### config.mk
export PLATFORM = ihp-sg13g2
export DESIGN_NAME = hazard_unit_mc
export DESIGN_NICKNAME = d
export VERILOG_FILES = /design/src/rtl/hazard_unit_mc.sv
export SDC_FILE = /design/constraint.sdc
export NUM_CORES = 1
export LEC_CHECK = 0
export ABC_AREA = 1
export BUFFER_PORTS_ARGS = -buffer_cell sg13g2_buf_2
export CORE_UTILIZATION = 35
export DETAILED_ROUTE_END_ITERATION = 10
export HOLD_SLACK_MARGIN = 0.12
export PLACE_DENSITY = 0.71
export REMOVE_ABC_BUFFERS = 1
export SLEW_MARGIN = 20
export SYNTH_ARGS = -nofsm -noshare
export SYNTH_HDL_FRONTEND = slang
export SYNTH_SLANG_ARGS = --single-unit
### constraint.sdc
create_clock -name clk -period 2.53 [get_ports clk]
set_input_delay 0.1265 -clock clk [delete_from_list [all_inputs] [get_ports clk]]
set_output_delay 0.1265 -clock clk [all_outputs]
set_load 0.01 [all_outputs]
### src/rtl/hazard_unit_mc.sv
// Hazard and forwarding unit for the 5-stage MIPS pipeline with a
// multi-cycle multiply/divide unit. Forwarding and stall decisions are
// combinational. A small latency counter tracks the in-flight mult/div so
// that HI/LO readers and further mult/div ops in D wait for the result.
module hazard_unit_mc #(
  parameter int REGBITS = 5,
  parameter int MULLAT  = 4,
  parameter int DIVLAT  = 32,
  parameter int CNTW    = $clog2(DIVLAT + 1)
) (
  input  logic               clk,
  input  logic               reset_n,
  input  logic               branchD,
  input  logic [REGBITS-1:0] rsD,
  input  logic [REGBITS-1:0] rtD,
  input  logic [REGBITS-1:0] rsE,
  input  logic [REGBITS-1:0] rtE,
  input  logic [REGBITS-1:0] writeregE,
  input  logic [REGBITS-1:0] writeregM,
  input  logic [REGBITS-1:0] writeregW,
  input  logic               regwriteE,
  input  logic               regwriteM,
  input  logic               regwriteW,
  input  logic               memtoregE,
  input  logic               memtoregM,
  input  logic               mdstartE,
  input  logic               mddivE,
  input  logic               hiloreadD,
  input  logic               mdopD,
  output logic               stallF,
  output logic               stallD,
  output logic               flushE,
  output logic               forwardAD,
  output logic               forwardBD,
  output logic [1:0]         forwardAE,
  output logic [1:0]         forwardBE,
  output logic               mdbusy,
  output logic               mddone
);

  localparam logic [CNTW-1:0] LP_MULLAT = CNTW'(MULLAT);
  localparam logic [CNTW-1:0] LP_DIVLAT = CNTW'(DIVLAT);
  localparam logic [CNTW-1:0] LP_ONE    = CNTW'(1);

  logic [CNTW-1:0] r_cnt;
  logic            r_mddone;
  logic            w_lwstall;
  logic            w_branchstall;
  logic            w_mdstall;
  logic            w_stall;

  // E-stage ALU operand forwarding; the younger M result wins over W.
  always_comb begin
    // NOTE: every output of a combinational block gets a default first so
    // that no path leaves it unassigned and infers a latch.
    forwardAE = 2'b00;
    forwardBE = 2'b00;
    if ((rsE != '0) && (rsE == writeregM) && regwriteM)
      forwardAE = 2'b10;
    else if ((rsE != '0) && (rsE == writeregW) && regwriteW)
      forwardAE = 2'b01;
    if ((rtE != '0) && (rtE == writeregM) && regwriteM)
      forwardBE = 2'b10;
    else if ((rtE != '0) && (rtE == writeregW) && regwriteW)
      forwardBE = 2'b01;
  end

  // D-stage branch comparator forwarding from the M-stage ALU result.
  always_comb begin
    forwardAD = (rsD != '0) && (rsD == writeregM) && regwriteM;
    forwardBD = (rtD != '0) && (rtD == writeregM) && regwriteM;
  end

  // Stall sources: load-use, branch operand not yet available, mult/div busy.
  always_comb begin
    w_lwstall = memtoregE && (rtE != '0) && ((rsD == rtE) || (rtD == rtE));
    w_branchstall = branchD &&
      ((regwriteE && (writeregE != '0) &&
        ((writeregE == rsD) || (writeregE == rtD))) ||
       (memtoregM && (writeregM != '0) &&
        ((writeregM == rsD) || (writeregM == rtD))));
    w_mdstall = (hiloreadD || mdopD) && (mdbusy || mdstartE);
    w_stall   = w_lwstall || w_branchstall || w_mdstall;
  end

  // Latency counter: loads on launch, otherwise counts down to zero. It runs
  // regardless of pipeline stalls; a launch while busy simply reloads it.
  always_ff @(posedge clk) begin
    // NOTE: sequential state uses non-blocking assignments so every register
    // samples the pre-edge values, independent of statement order.
    if (!reset_n) begin
      r_cnt    <= '0;
      r_mddone <= 1'b0;
    end else begin
      r_mddone <= !mdstartE && (r_cnt == LP_ONE);
      if (mdstartE)
        r_cnt <= mddivE ? LP_DIVLAT : LP_MULLAT;
      else if (r_cnt != '0)
        r_cnt <= r_cnt - LP_ONE;
    end
  end

  assign mdbusy = (r_cnt != '0);
  assign mddone = r_mddone;
  assign stallF = w_stall;
  assign stallD = w_stall;
  assign flushE = w_stall;

endmodule
==> results of run 1 <==
Yosys cell counts:
library cell | n | share of area (%)
a21oi_1 | 6 | 2.7
a21oi_2 | 2 | 1.4
a221oi_1 | 1 | 0.71
and2_1 | 1 | 0.44
buf_1 | 2 | 0.71
buf_2 | 1 | 0.44
dfrbpq_1 | 7 | 17
inv_1 | 23 | 6.1
inv_2 | 1 | 0.35
nand2_1 | 44 | 16
nand2_2 | 2 | 1.1
nand2b_1 | 3 | 1.3
nand3_1 | 8 | 3.5
nand4_1 | 2 | 1.1
nor2_1 | 24 | 8.5
nor2_2 | 3 | 1.6
nor2b_1 | 4 | 1.8
nor3_1 | 7 | 3.1
nor4_1 | 11 | 5.9
o21ai_1 | 7 | 3.1
tiehi | 1 | 0.35
xnor2_1 | 23 | 16
xor2_1 | 10 | 7.1
worst reg2reg max path, stage delays in order, from the launching register on:
cell and delay [ps]:
dfrbpq_1 210, nor2_2 90, nand2_2 90, nor2_2 80
nand2_2 80, nor2_2 130, nor2_1 60, nor3_1 110
nor3_1 60
registers in the layout, indices dropped and copies added, names as in the netlist:
signal / count
r_cnt: 6
mddone: 1
metal layers:
layer	vias to the layer above	wire, µm
Metal5	-	27
Metal3	28	2190
Metal4	4	94
Metal1	747	-
Metal2	563	2880
power by group through the flow:
stage / logic, mW / clock network (mW) / registers (mW)
6_report: 0.155 / 0.0694 / 0.167
5_1_grt: 0.174 / 0.0781 / 0.168
4_1_cts: 0.155 / 0.0716 / 0.167
2_1_floorplan: 0.0870 / 0 / 0.167
3_3_place_gp: 0.152 / 0 / 0.168
3_5_place_dp: 0.154 / 0 / 0.169
logic make-up after synthesis:
logic type | Yosys count | share of synthesized area, %
compound gates | 16 | 7.90
xor+xnor | 33 | 23.4
buf+inv | 27 | 7.63
flops | 7 | 16.8
other cells | 1 | 0.355
simple gates | 109 | 43.9
layout make-up:
class,count,area share (%)
clock buffers,3,1.66
flip-flops and latches,7,13.0
tie cells,7,1.93
inverters,24,5.03
multi-input cells,158,58.5
repair buffers,57,19.7
clock inverters,1,0.207
worst max path at each step:
stage | endpoint | slack [ps] | cells after the start
final | flushE | 1240 | 9
after global placement | forwardBE[0] | 1400 | 7
after detailed placement | forwardBE[0] | 1410 | 7
after CTS | flushE | 1240 | 9
after global routing | stallD | 1130 | 9
after floorplan | flushE | 1530 | 8
==> impl_metrics.yaml, run 1 <==
global_route:
  grt_pass1_vias: 1365
  gr-usage-metal3_pct: 8.85
  grt_use_metal2_pct: 15.7
  grt_pass1_wl_mm: 8.30
  busiest_layer: "Metal2"
  metal4_usage_pct: 0
  grt_max_degree: 8
  antenna_found_initial: 0
  grt.total_usage_pct: 5.91
  grt-ovfl-total: 0
clock_tree:
  htreeDepth: 1
  insertion_delay_ps: 160
  postCtsSetupBuffers: 0
  clockBufferDepth: 2
  clkTransAtPathRegs_ps: 30
  ctsHoldBuffers: 0
  cts_tree: "done"
  cts_buffers: 3
  numClockSinks: 7
  cts_root_buffer: "buf_4"
  ctsResizeCount: 0
timing:
  fin_crit_sh_pct: 51.0
  drv_fanout: 0
  hold_ws_ps: 151
  post-route-min-period_ps: 1290
  slew_headroom_pct: 87.1
  hold_viol: 0
  final-max-slew-violation-count: 0
  final-setup-viol-count: 0
  setup_ws_ps: 1240
  worst_pin_slew_ps: 324
  fin_setup_tns_ps: 0
  fmax_ghz: 0.775
  skew_ps: 1.49
  rsz0062_at_grt: "no"
drt:
  viasPerCell: 5.22
  num_vias: 1342
  drtIter0Drc: 80
  wire_per_inst_um: 20.2
  dr.pass1.iters: 4
  ant_nets: 0
  routed_wirelength_mm: 5.20
  drc: 0
die:
  start_util_pct: 37.5
  die-area_mm2: 0.0124
  tap_cells: 0
  io_pins: 58
  dieWidth_um: 111
  core.rowCount: 19
  dieHeight_um: 111
  core_mm2: 0.00545
worst_setup_path:
  cp-end-kind: "output port"
  r2r_start: "r_cnt[0]"
  startpoint: "r_cnt[0]"
  crit_fanout: 5
  rrSetupSlack_ps: 1510
  crit_family: "simple AND/OR/NAND/NOR gates"
  path_cells: "nor2_2 -> nand2_2 -> nor2_2 -> nand2_2 -> nor2_2 -> a21oi_2 -> a21oi_2 -> nand2_1 -> buf_2"
  crit_path_frequent_cell: "nor2_2"
  critical_path_class: "register to output port"
  cpPeakStageDelay_ps: 210
  cp_slowest_cell: "dfrbpq_1"
  cp-start-kind: "register"
  rr_worst_depth: 8
  path_buf_inv: 1
  crit_required_ps: 2400
  reg2reg_to: "r_cnt[2]"
  arrival_ps: 1160
synthesis:
  synth_area_mm2: 0.00204
  synth.distinct_cells: 23
  ys_ff_latch: 7
  yosysWarningCount: 1
  synth_area_per_cell_um2: 10.6
  synthCells: 193
  ys_seq_area_share_pct: 16.8
power_and_ir_drop:
  internal_power_mw: 0.276
  seq_power_share_pct: 42.7
  p_leak_nw: 184
  switchingPower_mw: 0.116
  max-vdd-ir-drop_uv: 421
  pwr-share-comb_pct: 39.6
  power_density_mw_per_mm2: 149
  clock_power_share_pct: 17.7
  power_mw: 0.392
  p_sw_share_pct: 29.6
final_layout:
  finish.utilization_pct: 48.3
  final_cell_mix: "buf_2, nand2_1, inv_1, nor2_1, xnor2_1"
  num_antenna_cells: 0
  area_growth_pct: 28.7
  regArea_um2: 343
  final_area_mm2: 0.00263
  n_fill_cell: 369
  drive_above_1_share_pct: 26.5
  multi_input_area_mm2: 0.00154
  final_common_cell: "buf_2"
  num-nets-final: 305
  fin_cells: 257
run:
  drv_cap: 0
hold_path:
  min_path_type: "input pin to register"
  min_from: "mddivE"
  min_to: "r_cnt[5]"
  hold-path-cell-count: 3
placed_design:
  place_ws_ps: 1410
  io_buffers: 57
  hpwlAfterDp_mm: 4.61
  gp_congestion: 0.546
  dpl_cell_area_mm2: 0.00258
  dp_cells: 253
run_status:
  status: "completed"
No activity file was read; power rests on OpenSTA's default activity.
==> run 2, diff against run 1 <==
==> constraint.sdc (replaced) <==
create_clock -name clk -period 1.3 [get_ports clk]
set_input_delay 0.065 -clock clk [delete_from_list [all_inputs] [get_ports clk]]
set_output_delay 0.065 -clock clk [all_outputs]
set_load 0.01 [all_outputs]
==> run 2 against run 1 <==
Worst setup slack got worse by 1100 ps. Register-to-register slack worse by 1300 ps. Critical endpoint is now stallD. Sequential share of layout area shrank 0.49 points. Combinational power increased by 110%. Sequential cell count did not move. Critical path depth unchanged. Die area stayed put. Largest power group is now combinational cells. Via count is 1.0% lower.
==> impl_metrics.yaml, run 2 (synthesis results as in run 1) <==
worst_setup_path:
  cp_slowest_cell: "dfrbpq_1"
  cp-start-kind: "register"
  cpPeakStageDelay_ps: 200
  critical_path_class: "register to output port"
  cp-end-kind: "output port"
  crit_family: "simple AND/OR/NAND/NOR gates"
  rr_worst_depth: 9
  rrSetupSlack_ps: 210
  crit_required_ps: 1240
  path_cells: "nor2_2 -> nand2_2 -> nor2_2 -> nand2_2 -> nor2_2 -> a21oi_2 -> a21oi_2 -> nand2_2 -> buf_2"
  arrival_ps: 1130
  crit_fanout: 4
  reg2reg_to: "r_cnt[1]"
  path_buf_inv: 1
  r2r_start: "r_cnt[0]"
timing:
  final-setup-viol-count: 0
  post-route-min-period_ps: 1200
  hold_viol: 0
  skew_ps: 2.32
  worst_pin_slew_ps: 280
  fmax_ghz: 0.836
  slew_headroom_pct: 88.8
  final-max-slew-violation-count: 0
  drv_fanout: 0
  fin_crit_sh_pct: 92.0
power_and_ir_drop:
  max-vdd-ir-drop_uv: 2280
  power_mw: 0.797
  power_density_mw_per_mm2: 291
  p_leak_nw: 179
placed_design:
  hpwlAfterDp_mm: 4.57
  io_buffers: 57
  gp_congestion: 0.536
clock_tree:
  clkTransAtPathRegs_ps: 30
  clockBufferDepth: 2
  insertion_delay_ps: 160
  numClockSinks: 7
  cts_buffers: 3
  cts_tree: "done"
  htreeDepth: 1
  cts_root_buffer: "buf_4"
final_layout:
  area_growth_pct: 33.7
  drive_above_1_share_pct: 25.8
  num_antenna_cells: 0
  largest_register_ffs: 6
  final_common_cell: "buf_2"
  num-nets-final: 315
  finish.utilization_pct: 50.2
  final_cell_mix: "buf_2, nand2_1, inv_1, nor2_1, xnor2_1"
  top_register: "r_cnt"
drt:
  wire_per_inst_um: 20.2
  dr.pass1.iters: 4
  drtIter0Drc: 75
  num_vias: 1328
  drc: 0
  routed_wirelength_mm: 5.40
  viasPerCell: 4.97
  ant_nets: 0
global_route:
  grt.total_usage_pct: 6.07
  grt-ovfl-total: 0
  grt_pass1_wl_mm: 8.47
  antenna_found_initial: 0
  grt_max_degree: 8
  grt_pass1_vias: 1369
die:
  core.rowCount: 19
  dieHeight_um: 111
  dieWidth_um: 111
  die-area_mm2: 0.0124
  io_pins: 58
  tap_cells: 0
  core_mm2: 0.00545
  start_util_pct: 37.5
hold_path:
  hold-path-cell-count: 4
  min_to: "r_cnt[2]"
  min_path_type: "input pin to register"
  min_from: "mdstartE"
run:
  drv_cap: 0
run_status:
  status: "completed"
[run 2: cell count changes in the layout (fill, tap and decap cells not counted), sizes merged]
| cell | before | now |
|---|---|---|
| buf | 60 | 67 |
| dlygate4sd3 | 0 | 3 |
[run 2: repair_timing]
action,CTS,global route
setup buffers,0,7
setup endpoints to repair,0,3
hold buffers,3,0
hold endpoints to repair,2,0
resized for setup,0,1
[run 2: metrics by stage]
stage | cells | hold WS (ps) | setup TNS (ps) | cell area (µm²) | worst slack, ps
6_report | 267 | 134 | 0 | 2730 | 103
5_1_grt | 267 | 140 | -9.14 | 2730 | -4.51
4_1_cts | 260 | 134 | 0 | 2680 | 67.1
3_5_place_dp | 253 | 249 | 0 | 2580 | 256
3_3_place_gp | 253 | 246 | 0 | 2580 | 304
2_1_floorplan | 196 | 180 | 0 | 2060 | 363
[run 2: how the worst max path moves through the flow]
stage | to | slack [ps] | depth (start not counted) | startpoint
2_1_floorplan | flushE | 360 | 8 | r_cnt[0]
3_3_place_gp | stallF | 300 | 9 | r_cnt[0]
3_5_place_dp | stallD | 260 | 9 | r_cnt[0]
4_1_cts | stallD | 70 | 9 | r_cnt[0]
5_1_grt | stallD | -5 | 9 | r_cnt[0]
6_report | stallD | 100 | 9 | r_cnt[0]
[run 2: final cells by class]
cell class | instances | area (µm²)
Clock buffer | 3 | 43.5
Clock inverter | 1 | 5.44
Fill cell | 358 | 2710
Inverter | 24 | 132
Multi-Input combinational cell | 158 | 1540
Sequential cell | 7 | 343
Tie cell | 7 | 50.8
Timing Repair Buffer | 67 | 617
[run 2: layer usage]
layer	track usage (%)	vias to the layer above	routed length (µm)
Metal3	9.14	18	2280
Metal1	-	762	-
Metal2	16.0	548	3050
Metal5	0	-	0
Metal4	0	0	65
[run 2: where the power goes]
group | switching (mW) | internal, mW
logic | 0.176 | 0.156
clock network | 0.0533 | 0.0865
registers | 0.00898 | 0.316
total | 0.238 | 0.558
[run 2: tightest hold or removal path: cells and delay by family]
family,cells,cell delay (ps)
buffers and inverters,2,110
AND/OR/NAND/NOR,2,90
==> run 3, diff against run 2 <==
--- a/config.mk
+++ b/config.mk
@@ -7,6 +7,7 @@
 export LEC_CHECK = 0
 export ABC_AREA = 1
 export BUFFER_PORTS_ARGS = -buffer_cell sg13g2_buf_2
+export CORE_ASPECT_RATIO = 1.5
 export CORE_UTILIZATION = 35
 export DETAILED_ROUTE_END_ITERATION = 10
 export HOLD_SLACK_MARGIN = 0.12
==> run 3 against run 2 <==
Critical path depth stayed put. Clock skew shrank 1.4 ps. Total power down 1.9%. Critical path type unchanged. Critical endpoint is now stallF.
==> impl_metrics.yaml, run 3 (synthesis results as in run 1) <==
power_and_ir_drop:
  power_mw: 0.781
  power_density_mw_per_mm2: 288
  max-vdd-ir-drop_uv: 1180
  p_leak_nw: 190
placed_design:
  gp_congestion: 0.545
  place_ws_ps: 251
  dpl_cell_area_mm2: 0.00258
  hpwlAfterDp_mm: 4.40
  io_buffers: 57
drt:
  dr.pass1.iters: 4
  num_vias: 1366
  routed_wirelength_mm: 5.25
  wire_per_inst_um: 19.9
  viasPerCell: 5.17
  drc: 0
  ant_nets: 0
  drtIter0Drc: 66
die:
  dieHeight_um: 129
  dieWidth_um: 97.4
  tap_cells: 0
  die-area_mm2: 0.0125
  core.rowCount: 24
  core_mm2: 0.00562
  io_pins: 58
  start_util_pct: 36.4
worst_setup_path:
  critical_path_class: "register to output port"
  arrival_ps: 1160
  crit_required_ps: 1240
  cp-end-kind: "output port"
  crit_fanout: 5
  cp-start-kind: "register"
final_layout:
  area_growth_pct: 32.7
  final_cell_mix: "buf_2, nand2_1, inv_1, nor2_1, xnor2_1"
  drive_above_1_share_pct: 26.5
  top_register: "r_cnt"
  largest_register_ffs: 6
  final_area_mm2: 0.00271
  num_antenna_cells: 0
  num-nets-final: 312
  final_common_cell: "buf_2"
timing:
  skew_ps: 0.947
  post-route-min-period_ps: 1230
  slew_headroom_pct: 90.3
  hold_ws_ps: 139
  hold_viol: 0
  drv_fanout: 0
  final-setup-viol-count: 0
  worst_pin_slew_ps: 243
  fin_crit_sh_pct: 94.5
  final-max-slew-violation-count: 0
  fmax_ghz: 0.814
  setup_ws_ps: 71.0
run:
  drv_cap: 0
global_route:
  grt.total_usage_pct: 5.80
  grt_pass1_vias: 1310
  grt_pass1_wl_mm: 7.92
  antenna_found_initial: 0
  grt-ovfl-total: 0
  grt_max_degree: 8
clock_tree:
  insertion_delay_ps: 160
  cts_tree: "done"
  cts_root_buffer: "buf_4"
  clkTransAtPathRegs_ps: 30
  numClockSinks: 7
  cts_buffers: 3
  htreeDepth: 1
  clockBufferDepth: 2
run_status:
  status: "completed"
hold_path:
  min_path_type: "input pin to register"
[run 3: cell types whose count changed in the layout (fill, tap and decap cells not counted)]
cell | before | now
dfrbpq_2 | 0 | 1
dfrbpq_1 | 7 | 6
buf_1 | 7 | 4
[run 3: critical path, cell delays in order, from the launching register on]
cell,delay [ps]
dfrbpq_2,200
nor2_2,100
nand2_2,100
nor2_2,90
nand2_2,80
nor2_2,130
a21oi_2,90
a21oi_2,70
nand2_2,70
buf_2,90
[run 3: what timing repair did]
item | CTS | global route
hold buffers | 3 | 0
hold endpoints to repair | 2 | 0
setup endpoints to repair | 0 | 3
setup buffers | 0 | 4
resized for setup | 0 | 2
[run 3: area by class of cell]
cell class | instances | area [µm²]
Tie cell | 7 | 50.8
Timing Repair Buffer | 64 | 595
Sequential cell | 7 | 345
Clock buffer | 3 | 43.5
Inverter | 24 | 132
Clock inverter | 1 | 5.44
Multi-Input combinational cell | 158 | 1540
Fill cell | 375 | 2900
[run 3: stage by stage]
stage               instances  util (%)  setup TNS [ps]
floorplan                 196         -               0
global placement          253      46.0               0
detailed placement        253      46.0               0
CTS                       260      47.7               0
global route              264      48.3           -50.7
finish                    264      48.3               0
[run 3: worst paths after layout]
path / startpoint / endpoint / slack (ps) / depth (start not counted)
hold / removal: mdstartE / r_cnt[4] / 140 / 4
setup reg to reg: r_cnt[0] / r_cnt[2] / 300 / 8
setup / recovery: r_cnt[0] / stallF / 70 / 9
hold reg to reg: r_cnt[2] / mddone / 260 / 1
[run 3: where the power goes]
part | internal, mW | total (mW) | switching, mW
Combinational | 0.149 | 0.322 | 0.173
Sequential | 0.317 | 0.326 | 0.00915
Clock | 0.0864 | 0.134 | 0.0473
Total | 0.551 | 0.781 | 0.230
[run 3: routing by layer]
metal / global-route usage (%) / wire, µm / vias up
Metal4: 0 / 123 / 0
Metal2: 15.6 / 2920 / 582
Metal1: - / - / 754
Metal5: 0 / 0 / -
Metal3: 8.55 / 2200 / 30
